### src/rtl/hybrid_adder_pkg.sv
// Shared defaults for the hybrid ripple-block / carry-lookahead adder.
// Also provides the block-count helper used by the top level.
package hybrid_adder_pkg;

    localparam int unsigned DefWidth = 32;
    localparam int unsigned DefBlk   = 4;

    function automatic int unsigned num_blocks(input int unsigned width, input int unsigned blk);
        return width / blk;
    endfunction

endpackage

### src/rtl/cla_block.sv
// Combinational carry-lookahead block: every internal carry is a flat sum of
// products of the generate/propagate terms and cin.
module cla_block #(
    parameter int unsigned BLK = 4
) (
    input  logic [BLK-1:0] a,
    input  logic [BLK-1:0] b,
    input  logic           cin,
    output logic [BLK-1:0] s,
    output logic           cout
);

    logic [BLK-1:0] g;
    logic [BLK-1:0] p;
    logic [BLK-1:0] carry;
    logic           grp_g;
    logic           grp_p;

    assign g = a & b;
    assign p = a ^ b;

    // carry[i] = OR_j (g[j] & p[j+1..i-1]) | (cin & p[0..i-1])
    always_comb begin
        logic ci;
        logic pp;
        carry = '0;
        for (int i = 0; i < BLK; i++) begin
            ci = 1'b0;
            for (int j = 0; j < i; j++) begin
                pp = 1'b1;
                for (int k = j + 1; k < i; k++) begin
                    pp = pp & p[k];
                end
                ci = ci | (g[j] & pp);
            end
            pp = 1'b1;
            for (int k = 0; k < i; k++) begin
                pp = pp & p[k];
            end
            carry[i] = ci | (cin & pp);
        end
    end

    always_comb begin
        logic pp;
        grp_g = 1'b0;
        for (int j = 0; j < BLK; j++) begin
            pp = 1'b1;
            for (int k = j + 1; k < BLK; k++) begin
                pp = pp & p[k];
            end
            grp_g = grp_g | (g[j] & pp);
        end
        grp_p = &p;
    end

    assign s    = p ^ carry;
    assign cout = grp_g | (grp_p & cin);

endmodule

### src/rtl/hybrid_adder.sv
// Registered 32-bit adder: lookahead blocks with block carries rippled between
// them, sum and carry-out captured each rising edge with synchronous reset.
module hybrid_adder
    import hybrid_adder_pkg::*;
#(
    parameter int unsigned WIDTH = DefWidth,
    parameter int unsigned BLK   = DefBlk
) (
    input  logic             clk,
    input  logic             rst,
    input  logic [WIDTH-1:0] inp1,
    input  logic [WIDTH-1:0] inp2,
    output logic [WIDTH-1:0] out,
    output logic             c
);

    localparam int unsigned NBLK = num_blocks(WIDTH, BLK);

    logic [NBLK:0]    blk_carry;
    logic [WIDTH-1:0] sum_d;
    logic [WIDTH-1:0] out_q;
    logic             c_q;

    assign blk_carry[0] = 1'b0;

    for (genvar gi = 0; gi < NBLK; gi++) begin : g_blk
        cla_block #(
            .BLK (BLK)
        ) u_cla (
            .a    (inp1[gi*BLK +: BLK]),
            .b    (inp2[gi*BLK +: BLK]),
            .cin  (blk_carry[gi]),
            .s    (sum_d[gi*BLK +: BLK]),
            .cout (blk_carry[gi+1])
        );
    end

    always_ff @(posedge clk) begin
        if (rst) begin
            out_q <= '0;
            c_q   <= 1'b0;
        end else begin
            out_q <= sum_d;
            c_q   <= blk_carry[NBLK];
        end
    end

    assign out = out_q;
    assign c   = c_q;

endmodule

### config.mk
export PLATFORM = asap7
export DESIGN_NAME = hybrid_adder
export DESIGN_NICKNAME = d
export VERILOG_FILES = /design/src/rtl/hybrid_adder_pkg.sv /design/src/rtl/cla_block.sv /design/src/rtl/hybrid_adder.sv
export SDC_FILE = /design/constraint.sdc
export NUM_CORES = 1
export LEC_CHECK = 0
export ABC_AREA = 0
export BUFFER_PORTS_ARGS = -buffer_cell BUFx3_ASAP7_75t_R
export CAP_MARGIN = 20
export CORE_UTILIZATION = 44
export CORNER = WC
export CTS_BUF_LIST = BUFx4_ASAP7_75t_R BUFx8_ASAP7_75t_R BUFx16f_ASAP7_75t_R
export DETAILED_ROUTE_END_ITERATION = 12
export PLACE_DENSITY_LB_ADDON = 0.2
export SETUP_SLACK_MARGIN = 20.0
export SYNTH_ARGS = -nofsm -noshare
export SYNTH_HDL_FRONTEND = slang
export SYNTH_HIERARCHICAL = 1
export SYNTH_MINIMUM_KEEP_SIZE = 0
export SYNTH_SLANG_ARGS = --single-unit
### constraint.sdc
# times in ps, capacitances in fF
create_clock -name clk -period 1840 [get_ports clk]
set_input_delay 92 -clock clk [delete_from_list [all_inputs] [get_ports clk]]
set_output_delay 92 -clock clk [all_outputs]
set_load 1 [all_outputs]
==> summary.md <==
| Metric | Value |
|---|---|
| Leak pwr | `~480 nW` |
| Setup violators final | `0` |
| Initial core utilization | `0.458` |
| Synth Instances | `~220` |
| Drt pass-1 iters | `2` |
| Netlist Area Pre-Place | `~29 sq um` |
| CP max-delay cell | `FAx1` |
| GP Congestion | `about 0.52` |
| Max VDD drop | `approximately 310 uV` |
| Vias in the first global route | `a little under 2,000` |
| Ratio of cells with drive above 1 in the final layout | `0.500` |
| Flops & latches, synth | `33` |
| Xor/xnor share of the synthesized area | `0.0969` |
| Status | `finished, final reports clean` |
| Global-route wire length before repair | `763 um` |
| Mean Syn Cell Area | `0.134 sq um` |
| Max_slew headroom | `0.656` |
| Final Max Tran Viols | `0` |
| Crit start category | `primary input` |
| Top cell type by total area after synthesis | `DFFHQNx1` |
| Routed Antenna Nets | `0` |
| I/O pins | `slightly below 100` |
| Main flop type after synthesis | `DFFHQNx1` |
| Fin nets | `~420` |
| Hold Crit Class | `in2reg` |
| Tot GR Track Use | `0.0602` |
| Netlist cell types | `10` |
| Top cells by area, synth | `DFFHQNx1, FAx1, AND2x4, INVx1, XNOR2x1` |
| Crit path required time | `roughly 1900 ps` |
| CTS max path bufs | `2` |
| Area growth syn-to-layout | `38.7%` |
| Worst Setup Path Type | `in2reg` |
| Residual DRC | `0` |
| Hold path startpoint | `inp1[1]` |
| Adder-cell share of the synthesized area | `0.242` |
| Diodes inserted | `0` |
| Largest family of logic cells by synthesized area | `adder cells` |
| Pwr Density | `around 1300 mW/mm^2` |
| Top-count cell post-synth | `INVx1` |
| Final Total Pwr | `0.0000527 W` |
| CTS clk-pin slew, worst paths | `29 ps` |
| Compound-Gate Fraction of Synth Area | `0` |
| H-tree depth | `2` |
| Via count | `1,709` |
| Setup tns final | `0 ps` |
| Die height | `a little over 10 um` |
| MaxCap Viol Count | `0` |
| Fmax | `~570 MHz` |
| Vias/cell | `between 4 and 5` |
| Buf/Inv on CP | `17` |
| Standard-cell rows | `29` |
| Core Region | `about 63 sq um` |
| Largest net degree at the start of global routing | `34` |
| Part of the cycle the worst path needs | `0.957` |
| Cell family with most CP delay | `adder cells` |
| Port bufs | `98` |
| Routed len/inst | `between 1 and 1.5 um` |
| Min cycle time layout | `1761 ps` |
| Die area | `102 sq um` |
| Final Hold Viols | `0` |
| Detailed Place HPWL | `between 400 and 500 um` |
| Critical Path Start | `inp1[0]` |
| CP max stage delay | `around 64 ps` |
| Cts bufs inserted | `5` |
| Worst Max-Slew Pin Slew | `roughly 110 ps` |
| Grt total ovfl | `0` |
| Simple-gate area share of the yosys netlist | `0.161` |
| Sink Count | `33` |
| Root Driver | `BUFx4` |
| Die Width | `slightly above 10 um` |
| Synth warn | `40` |
| Sequential share of the synthesized area | `0.333` |
| CTS tree | `built` |
| Worst EP arrival | `about 1800 ps` |
| Routed WL | `roughly 450 um` |
| Async set-reset flop share out of synthesis | `0` |
| Iteration-0 DRC Markers | `38` |
| Proportion of netlist area held by the largest area contributor | `0.333` |
| Final cell area excluding filler cells | `~40 sq um` |
| Max FO, Critical Path | `2` |
| Area post-placement | `~39 sq um` |
| Crit. End Element | `flop` |
| RSZ-0062 raised after global routing | `true` |
| Commonest cells post-synth | `INVx1, DFFHQNx1, AND2x4` |
-- sequential cells by signal (all words and copies together), names as in the netlist --
register,count
c,1
out,32
-- worst paths after layout --
check      end  slack, ps  depth (start not counted)
min     out[1]         52                          3
max    out[31]         79                         50
-- routing by layer --
| layer | global-route usage | wire, um |
|---|---|---|
| M5 | 0.0478 | 60 |
| M7 | 0 | 0 |
| M3 | 0.116 | 205 |
| M2 | 0.102 | 117 |
| M4 | 0.0341 | 61 |
| M6 | 0 | 0 |
-- where the power goes --
part | total (W) | leakage [nW] | switching, W | internal, W
clock | 0.0000111 | 13.2 | 0.00000507 | 0.00000600
combinational | 0.0000211 | 367 | 0.00000810 | 0.0000126
sequential | 0.0000205 | 95.1 | 0.000000548 | 0.0000199
total | 0.0000527 | 475 | 0.0000137 | 0.0000385
-- cell families (layout without fill, tap and decap cells) --
kind of cell,after synthesis,count (layout)
buf+inv,93,204
fa+ha+maj,40,40
flops,33,33
simple gates,33,33
xor+xnor,16,16
other cells,1,2
-- cells in the final DEF, fill, tap and decap left out, types with 3 or more instances in the layout --
master	n
BUFx3	96
INVx1	89
DFFHQNx1	33
AND2x4	30
FAx1	24
MAJx2	16
XNOR2x1	16
BUFx2	9
BUFx4	6
AND2x2	3
-- tightest hold or removal path, stage by stage --
cell and delay, ps:
BUFx3 21, XNOR2x1 13, AND2x4 26
-- cell type report --
type	count	area, sq um
tap	58	1.69
sequential	33	9.62
multi-input combinational	89	14.4
fill	356	22.9
clock buffer	7	0.787
tie	2	0.0875
inverter	90	3.99
timing repair buffer	107	9.43
-- metrics by stage --
step           hold WS (ps)  utilization  instances  setup slack [ps]
4_1_cts                49.1        0.629        383              41.5
6_report               52.4        0.636        386              79.0
5_1_grt                49.0        0.636        386             -14.7
3_5_place_dp            137        0.617        376             -41.5
3_3_place_gp            136        0.617        376             -25.8
2_1_floorplan           112            -        217              50.1
-- timing repair --
action / 4_1_cts / 5_1_grt
setup buffers: 0 / 3
resized for setup: 0 / 4
hold buffers: 0 / 0
setup endpoints to repair: 0 / 2
(Power assumes the default switching activity.)
